===== src/rtl/admin_cfg_editor.sv =====
// Cursor-based BCD editor for NUM_FIELDS config words, with press-and-hold auto-repeat.
// Edits land in a shadow copy that is committed atomically on the final confirm.
module admin_cfg_editor #(
  parameter int NUM_FIELDS    = 5,
  parameter int DIGITS        = 3,
  parameter int REPEAT_CYCLES = 66000000,
  localparam int W    = 4 * DIGITS,
  localparam int FW   = (NUM_FIELDS > 1) ? $clog2(NUM_FIELDS) : 1,
  localparam int CW   = (DIGITS > 1) ? $clog2(DIGITS) : 1,
  localparam int CNTW = $clog2(REPEAT_CYCLES)
) (
  input  logic                  clk,
  input  logic                  rst,
  input  logic                  on,
  input  logic [NUM_FIELDS*W-1:0] cfg_old,
  input  logic                  p_inc,
  input  logic                  p_dec,
  input  logic                  l_pos,
  input  logic                  r_pos,
  input  logic                  m_pos,
  input  logic                  d_pos,
  input  logic                  u_pos,
  output logic [NUM_FIELDS*W-1:0] cfg_new,
  output logic                  commit,
  output logic                  busy,
  output logic [FW-1:0]         field_idx,
  output logic [CW-1:0]         cursor,
  output logic [W-1:0]          edit_value
);

  // state  | meaning
  // IDLE   | admin mode off, committed config held
  // LOAD   | copy cfg_old into the shadow, home field/cursor
  // EDIT   | cursor moves and digit steps on the shadow
  // COMMIT | shadow has just been written to cfg_new; commit strobe high
  typedef enum logic [1:0] {IDLE, LOAD, EDIT, COMMIT} state_t;

  state_t                  state_q, state_d;
  logic [NUM_FIELDS*W-1:0] shadow_q, shadow_d;
  logic [NUM_FIELDS*W-1:0] cfg_q, cfg_d;
  logic [FW-1:0]           field_q, field_d;
  logic [CW-1:0]           cursor_q, cursor_d;
  logic [CNTW-1:0]         cnt_q, cnt_d;
  logic                    inc_prev, dec_prev;
  logic                    inc_act, dec_act, step;
  logic [3:0]              digit;
  int                      sel;

  function automatic logic [3:0] bcd_inc(input logic [3:0] d);
    return (d >= 4'd9) ? 4'd0 : d + 4'd1;
  endfunction

  function automatic logic [3:0] bcd_dec(input logic [3:0] d);
    return (d == 4'd0 || d > 4'd9) ? 4'd9 : d - 4'd1;
  endfunction

  assign inc_act = p_inc & ~p_dec;
  assign dec_act = p_dec & ~p_inc;
  assign sel     = int'(field_q) * W + int'(cursor_q) * 4;
  assign digit   = shadow_q[sel +: 4];

  always_comb begin
    state_d  = state_q;
    shadow_d = shadow_q;
    cfg_d    = cfg_q;
    field_d  = field_q;
    cursor_d = cursor_q;
    cnt_d    = '0;
    step     = 1'b0;
    case (state_q)
      IDLE: if (on) state_d = LOAD;
      LOAD: begin
        shadow_d = cfg_old;
        field_d  = '0;
        cursor_d = '0;
        state_d  = EDIT;
      end
      EDIT: begin
        if (!on || u_pos) begin
          state_d  = IDLE;
          shadow_d = '0;
        end else if (m_pos) begin
          cursor_d = '0;
          if (field_q == FW'(NUM_FIELDS - 1)) begin
            state_d = COMMIT;
            cfg_d   = shadow_q;
          end else begin
            field_d = field_q + 1'b1;
          end
        end else if (d_pos) begin
          cursor_d = '0;
          if (field_q != '0) field_d = field_q - 1'b1;
        end else begin
          if (l_pos && !r_pos && cursor_q != CW'(DIGITS - 1))
            cursor_d = cursor_q + 1'b1;
          else if (r_pos && !l_pos && cursor_q != '0)
            cursor_d = cursor_q - 1'b1;
          // fresh press steps at once; a held press steps every REPEAT_CYCLES
          if (inc_act || dec_act) begin
            if ((inc_act && !inc_prev) || (dec_act && !dec_prev))
              step = 1'b1;
            else if (cnt_q == CNTW'(REPEAT_CYCLES - 1))
              step = 1'b1;
            else
              cnt_d = cnt_q + 1'b1;
            if (step) shadow_d[sel +: 4] = inc_act ? bcd_inc(digit) : bcd_dec(digit);
          end
        end
      end
      COMMIT: state_d = IDLE;
      default: state_d = IDLE;
    endcase
  end

  always_ff @(posedge clk or negedge rst) begin
    if (!rst) begin
      state_q <= IDLE;
    end else begin
      state_q <= state_d;
    end
  end

  always_ff @(posedge clk or negedge rst) begin
    if (!rst) begin
      shadow_q <= '0;
      cfg_q    <= '0;
      field_q  <= '0;
      cursor_q <= '0;
      cnt_q    <= '0;
      inc_prev <= 1'b0;
      dec_prev <= 1'b0;
    end else begin
      shadow_q <= shadow_d;
      cfg_q    <= cfg_d;
      field_q  <= field_d;
      cursor_q <= cursor_d;
      cnt_q    <= cnt_d;
      inc_prev <= inc_act;
      dec_prev <= dec_act;
    end
  end

  assign cfg_new    = cfg_q;
  assign commit     = (state_q == COMMIT);
  assign busy       = (state_q == LOAD) || (state_q == EDIT);
  assign field_idx  = field_q;
  assign cursor     = cursor_q;
  assign edit_value = (state_q == IDLE) ? '0 : shadow_q[int'(field_q) * W +: W];

endmodule

===== config.mk =====
export PLATFORM = ihp-sg13g2
export DESIGN_NAME = admin_cfg_editor
export DESIGN_NICKNAME = d
export VERILOG_FILES = /design/src/rtl/admin_cfg_editor.sv
export SDC_FILE = /design/constraint.sdc
export NUM_CORES = 1
export LEC_CHECK = 0
export BUFFER_PORTS_ARGS = -buffer_cell sg13g2_buf_2
export CORE_MARGIN = 20
export CORE_UTILIZATION = 45
export DETAILED_ROUTE_END_ITERATION = 7
export PLACE_DENSITY_LB_ADDON = 0.2
export SETUP_SLACK_MARGIN = 0.2
export SLEW_MARGIN = 20
export SYNTH_ARGS = -nofsm -noshare
export SYNTH_HDL_FRONTEND = slang
export SYNTH_SLANG_ARGS = --single-unit

===== constraint.sdc =====
create_clock -name clk -period 2.2 [get_ports clk]
set_input_delay 0.11 -clock clk [delete_from_list [all_inputs] [get_ports clk]]
set_output_delay 0.11 -clock clk [all_outputs]
set_load 0.01 [all_outputs]

==> results of run 1 <==
-- power groups by stage --
| stage | clock network, W | registers, W | logic (W) |
|---|---|---|---|
| detailed placement | 0 | 0.00535 | 0.00428 |
| global route | 0.00331 | 0.00540 | 0.00547 |
| floorplan | 0 | 0.00500 | 0.00293 |
| CTS | 0.00317 | 0.00532 | 0.00453 |
| finish | 0.00316 | 0.00534 | 0.00515 |
| global placement | 0 | 0.00535 | 0.00425 |
-- per-layer routing --
metal   vias up  global-route usage (%)
Metal5        -                       0
Metal3      325                    19.8
Metal1     4532                       -
Metal4        8                  0.0956
Metal2     4416                    25.2
-- worst max-delay path, delay by kind of cell, from the launching register on --
family | cells | cell delay [ns]
buffers and inverters | 5 | 0.46
and+or+nand+nor | 2 | 0.39
muxes | 3 | 0.59
AOI/OAI and AO/OA | 3 | 0.32
DFF | 1 | 0.22
-- worst max path at each step --
stage / endpoint / depth (start not counted)
2_1_floorplan: shadow_q[17]$_DFFE_PN0P_ / 14
3_3_place_gp: shadow_q[36]$_DFFE_PN0P_ / 13
3_5_place_dp: shadow_q[37]$_DFFE_PN0P_ / 13
4_1_cts: shadow_q[7]$_DFFE_PN0P_ / 12
5_1_grt: shadow_q[38]$_DFFE_PN0P_ / 13
6_report: shadow_q[38]$_DFFE_PN0P_ / 13
-- final cells by class --
cell class              count  area (um^2)
fillers                  1888        14700
inverters                  63          348
clock inverters             5         27.2
repair buffers            417         4300
multi-input cells         712         8300
flip-flops and latches    155         7600
clock buffers              49         1500
-- flip-flops by register name, summed over array words and instances, names as in the netlist --
name,count
field_idx,3
cnt_q,26
dec_prev,1
inc_prev,1
shadow_q,60
state_q,2
cfg_new,60
cursor,2
-- cell usage after synthesis (5+ instances only) --
master    number
mux4_1        18
nand4_1        8
nor2b_1       23
a21oi_1       79
a21o_1        10
and4_1         7
nand3_1       24
xnor2_1       16
nand2_1       43
nor3_1        15
nor2_1        80
buf_4         12
buf_2         21
o21ai_1      104
a221oi_1       5
a22oi_1       78
and3_1        18
nand3b_1      19
nand2b_1      21
dfrbpq_1     155
inv_1         60
xor2_1        16
mux2_1        96
nor4_1         7
and2_1        14
buf_1         59
-- kinds of logic after synthesis --
logic type	after synthesis	synth area share (%)
simple gates	290	15.4
mux	114	14.2
buf+inv	159	7.24
flops	155	44.5
xor+xnor	32	2.72
compound gates	276	15.9
-- stage by stage --
| step | total power [W] | instance area, um^2 |
|---|---|---|
| finish | 0.0136 | 22100 |
| global route | 0.0142 | 22100 |
| global placement | 0.00960 | 18900 |
| detailed placement | 0.00963 | 18900 |
| floorplan | 0.00793 | 17100 |
| CTS | 0.0130 | 21700 |
-- repair_timing --
| item | in CTS | in global routing |
|---|---|---|
| gates resized for setup | 24 | 47 |
| hold endpoints to repair | 61 | 0 |
| endpoints found under the setup margin | 66 | 78 |
| pin swaps | 8 | 50 |
| setup buffers | 12 | 22 |
| hold buffers | 63 | 0 |
==> qor.yml, run 1 <==
outcome: "complete, but fails checks"
violations: "max-fanout violations"
min_period_ns: 2.14
clk-insertion-delay-late_ns: 0.38
place_hpwl_mm: 37.0
metal3_length_mm: 23.2
hold_path_end: "cursor[0]$_DFFE_PN0P_"
min-delay-start: "d_pos"
area_growth_pct: 29.4
hold_slack_ns: 0.0269
first_pass_iters: 5
path_class: "flip-flop to flip-flop"
place_inst: 1250
setup_violations: 0
placementRows: 50
p_sw_w: 0.00435
synth_top_cell_area_share_pct: 44.5
synth_seq_area_share_pct: 44.5
viasPerCell: 6.62
gp_congestion: 0.564
worst-path-max-fanout: 8
die_w_um: 235
crit_path_end_kind: "flip-flop"
grt_antenna_before_repair: 0
cts_buffers: 49
grt_pass1_wl_mm: 69.4
fmax_mhz: 468
synth_area_um2: 17100
setup_tns_ns: 0
synth_cells: 1026
syn_avg_cell_area_um2: 16.6
wire_per_inst_um: 33.7
critical-path-max-stage-delay_ns: 0.24
ant_nets: 0
mostFrequentLayoutCells: "buf_2, dfrbpq_1, buf_1"
rsz0062_at_grt: "yes"
crit_chain: "buf_8 > buf_1 > mux2_1 > mux4_1 > a22oi_1 > buf_1 > buf_2 > nand3_1 > nor4_2 > mux2_2 > o21ai_1 > buf_4 > o21ai_1"
min_path_type: "primary input to flip-flop"
layout_commonest_cell: "buf_2"
critPathArrivalTime_ns: 2.37
reg2reg_to: "shadow_q[38]$_DFFE_PN0P_"
grt_pass1_vias: 9384
hold_viol_final: 0
synth_seq_cells: 155
finClkSkew_ns: 0.0177
nets: 1468
wirelength_mm: 47.2
h-tree-depth: 5
synth-main-ff-cell: "dfrbpq_1"
synthDistinctLibCells: 32
vias: 9281
path_clk_slew_ns: 0.03
tap_cells: 0
drt_iter0_markers: 663
drt-metal2-wl_mm: 21.7
cpMaxStageDelayCell: "mux4_1"
drive_gt1_share_pct: 20.8
syn_nets: 1096
start_util_pct: 46.4
layoutNonFillerInstCount: 1401
startpoint_type: "flip-flop"
seqPwrFrac_pct: 39.1
power.share.switching_pct: 31.9
crit_start: "cursor[0]$_DFFE_PN0P_"
reg2regPathDepth: 13
dieArea_um2: 55100
cts_tree: "done"
r2r_start: "cursor[0]$_DFFE_PN0P_"
maxCapViolations: 0
portBuffers: 148
clockRootBuffer: "buf_8"
ys_warn_count: 1
clkPwrFrac_pct: 23.2
drv_slew: 0
cts.sinks: 155
grt_max_degree: 17
highest_layer: "Metal5"
drc: 0
cts_buffer_depth: 3
grt-ovfl-total: 0
combPwrFrac_pct: 37.7
ff2ff_setup_slack_ns: 0.06
io_pins: 149
dpl_worst_slack_ns: -0.00420
required_ns: 2.43
holdPathStages: 3
die_height_um: 235
powerDensity_nw_per_um2: 618
synthTopCellsByArea: "dfrbpq_1, mux2_1, o21ai_1"
worst_pin_slew_ns: 0.425
grt_use_total_pct: 11.1
vdd_drop_max_v: 0.00883
power_leakage_nw: 1090
slew_headroom_pct: 83.1
fin_util_pct: 60.1
core-area_um2: 36700
dr_wl_metal4_mm: 2.16
fin_crit_sh_pct: 97.1
diodes: 0
finalWorstSetupSlack_ns: 0.0633
p_int_w: 0.00930
synth_area_leader_cell: "dfrbpq_1"
drv_fanout: 1
No activity file was read; power rests on OpenSTA's default activity.
==> run 2: changes to the inputs <==
--- a/config.mk
+++ b/config.mk
@@ -5,12 +5,14 @@
 export SDC_FILE = /design/constraint.sdc
 export NUM_CORES = 1
 export LEC_CHECK = 0
+export ABC_AREA = 1
 export BUFFER_PORTS_ARGS = -buffer_cell sg13g2_buf_2
 export CORE_MARGIN = 20
 export CORE_UTILIZATION = 45
 export DETAILED_ROUTE_END_ITERATION = 7
 export PLACE_DENSITY_LB_ADDON = 0.2
 export SETUP_SLACK_MARGIN = 0.2
+export SKIP_CTS_REPAIR_TIMING = 1
 export SLEW_MARGIN = 20
 export SYNTH_ARGS = -nofsm -noshare
 export SYNTH_HDL_FRONTEND = slang
==> qor.yml, run 2 <==
min_period_ns: 2.36  # +0.219 ns
worst_pin_slew_ns: 0.417  # -0.00802 ns
synth_seq_cells: 155  # unchanged
hold_viol_final: 1  # +1
crit_path_end_kind: "flip-flop"
ant_nets: 0  # unchanged
drv_slew: 0  # unchanged
gp_congestion: 0.568  # +0.71%
drc: 0  # unchanged
clk-insertion-delay-late_ns: 0.38  # about the same
grt_antenna_before_repair: 0  # unchanged
clockRootBuffer: "buf_8"
first_pass_iters: 5  # unchanged
outcome: "complete, but fails checks"
drt_iter0_markers: 667  # +0.60%
drv_fanout: 1  # unchanged
cts_tree: "done"
metal3_length_mm: 21.7  # -6.6%
synth_seq_area_share_pct: 48.8  # +4.3 points
ff2ff_setup_slack_ns: -0.16  # -0.22 ns
fin_util_pct: 63.4  # +3.3 points
startpoint_type: "flip-flop"
die_w_um: 226  # -3.7%
multi_input_area_um2: 7130  # -14%
io_pins: 149  # unchanged
rsz0062_at_grt: "yes"
crit_start: "field_idx[1]$_DFFE_PN0P_"
cts_buffer_depth: 3  # unchanged
cts.sinks: 155  # unchanged
wire_per_inst_um: 28.6  # -15%
synth_cells: 1108  # +8.0%
vias: 9455  # +1.9%
grt-ovfl-total: 0  # unchanged
critPathArrivalTime_ns: 2.59  # +0.22 ns
finalWorstSetupSlack_ns: -0.156  # -0.219 ns
layout_commonest_cell: "buf_1"
grt_pass1_wl_mm: 63.3  # -8.8%
dieArea_um2: 51100  # -7.3%
h-tree-depth: 5  # unchanged
finClkSkew_ns: 0.0177  # -0.0000615 ns
register_area_um2: 7600  # about the same
placementRows: 48  # -4.0%
highest_layer: "Metal5"
fmax_mhz: 424  # -9.3%
yosysMostFrequentCell: "nor2_1"
n_fill_cell: 1763  # -6.6%
path_clk_slew_ns: 0.03  # about the same
drive_gt1_share_pct: 23.8  # +3.0 points
synth_top_cell_area_share_pct: 48.8  # +4.3 points
portBuffers: 148  # unchanged
cts_buffers: 49  # unchanged
core-area_um2: 33700  # -8.3%
synth-main-ff-cell: "dfrbpq_1"
violations: "negative hold slack, max-fanout violations, negative setup slack"
synthDistinctLibCells: 31  # -3.1%
ys_warn_count: 1  # unchanged
nets: 1640  # +12%
die_height_um: 226  # -3.7%
viasPerCell: 6.01  # -9.3%
synthTopCellsByArea: "dfrbpq_1, a21oi_1, nor2_1"
dr_wl_metal4_mm: 2.33  # +7.4%
area_growth_pct: 37.3
grt_max_degree: 17  # unchanged
grt_pass1_vias: 9081  # -3.2%
maxCapViolations: 0  # unchanged
setup_violations: 44  # +44
start_util_pct: 46.2  # -0.24 points
worst-path-max-fanout: 6  # -2
grt_use_total_pct: 11.0  # -0.16 points
synth_common_cells: "nor2_1, a21oi_1, dfrbpq_1"
synth_area_leader_cell: "dfrbpq_1"
tap_cells: 0  # unchanged
mostFrequentLayoutCells: "buf_1, buf_2, nor2_1"
slew_headroom_pct: 83.4  # +0.32 points
setup.worst_path.end: "shadow_q[25]$_DFFE_PN0P_"
drt-metal2-wl_mm: 20.9  # -3.6%
fin_crit_sh_pct: 107  # +10 points
reg2regPathDepth: 18  # +5
syn_avg_cell_area_um2: 14.1  # -15%
required_ns: 2.43  # about the same
diodes: 0  # unchanged
reg2reg_to: "shadow_q[25]$_DFFE_PN0P_"
wirelength_mm: 45.1  # -4.6%
hold_slack_ns: -0.0232  # -0.0501 ns
r2r_start: "field_idx[1]$_DFFE_PN0P_"
place_hpwl_mm: 34.7  # -6.0%
syn_nets: 1178  # +7.5%
min_path_type: "primary input to flip-flop"
setup_tns_ns: -4.22  # -4.22 ns
path_class: "flip-flop to flip-flop"
synth_area_um2: 15600  # -8.7%
-- run 2: cell types whose count changed after synthesis, moves of 16 or more --
cell and change:
mux2_1 -93, nand3_1 +39, nand2_2 +29, nand3b_1 -17, buf_1 -19, nand2b_1 -18, a21oi_1 +76, and3_1 -16
inv_1 +59, mux4_1 -18, o21ai_1 -67, nand2_1 +108, nor2_1 +88
-- run 2: kinds of logic (layout without fill, tap and decap cells) --
logic type	Yosys count	count (layout)	share of synthesized area [%]
multiplexers	3	3	0.350
AND/OR/NAND/NOR	490	490	25.8
AO/OA/AOI/OAI	279	279	17.4
XOR/XNOR	6	6	0.559
buffers and inverters	175	640	7.13
flip-flops	155	155	48.8
-- run 2: metal layers --
metal   vias to the layer above  global-route usage, %
Metal5                        -                      0
Metal4                       11                  0.395
Metal3                      318                   19.9
Metal2                     4376                   24.0
Metal1                     4750                      -
-- run 2: how the worst min path moves through the flow --
stage,startpoint,endpoint,slack (ns),depth (start not counted)
5_1_grt,cfg_old[27],shadow_q[27]$_DFFE_PN0P_,0.005,3
3_5_place_dp,cnt_q[0]$_DFF_PN0_,cnt_q[0]$_DFF_PN0_,0.27,1
6_report,cfg_old[27],shadow_q[27]$_DFFE_PN0P_,-0.02,3
3_3_place_gp,cnt_q[0]$_DFF_PN0_,cnt_q[0]$_DFF_PN0_,0.27,1
2_1_floorplan,p_dec,inc_prev$_DFF_PN0_,0.19,1
4_1_cts,p_dec,inc_prev$_DFF_PN0_,-0.10,2
-- run 2: area by class of cell --
type,count,area share (%)
Sequential cell,155,35.6
Multi-Input combinational cell,778,33.4
Clock inverter,5,0.127
Timing Repair Buffer,461,20.6
Clock buffer,49,7.04
Inverter,125,3.33
-- run 2: worst max-delay path, cell delays in order (launching register included) --
cell	delay (ns)
dfrbpq_2	0.22
nand2_2	0.10
nand2_2	0.07
nand2_2	0.07
a21oi_2	0.09
xnor2_1	0.18
buf_2	0.16
buf_1	0.09
nand3_1	0.09
nand3_1	0.07
nand2_2	0.07
nand2_2	0.05
nand3_1	0.18
a21oi_2	0.16
nand2_2	0.10
a21oi_2	0.14
buf_8	0.11
nand3_1	0.15
a22oi_1	0.11
-- run 2: through the flow --
| stage | cells | instance area, um^2 | setup WS (ns) |
|---|---|---|---|
| after detailed placement | 1382 | 17900 | -0.152 |
| final | 1573 | 21400 | -0.156 |
| after global routing | 1573 | 21400 | -0.301 |
| after floorplan | 1108 | 15600 | 0.207 |
| after global placement | 1382 | 17900 | -0.0744 |
| after CTS | 1436 | 19400 | -0.171 |
Power of run 2 is left out: the tool's default activity adds up to more than one toggle a clock period on the data nets, which glitch-free logic cannot reach.
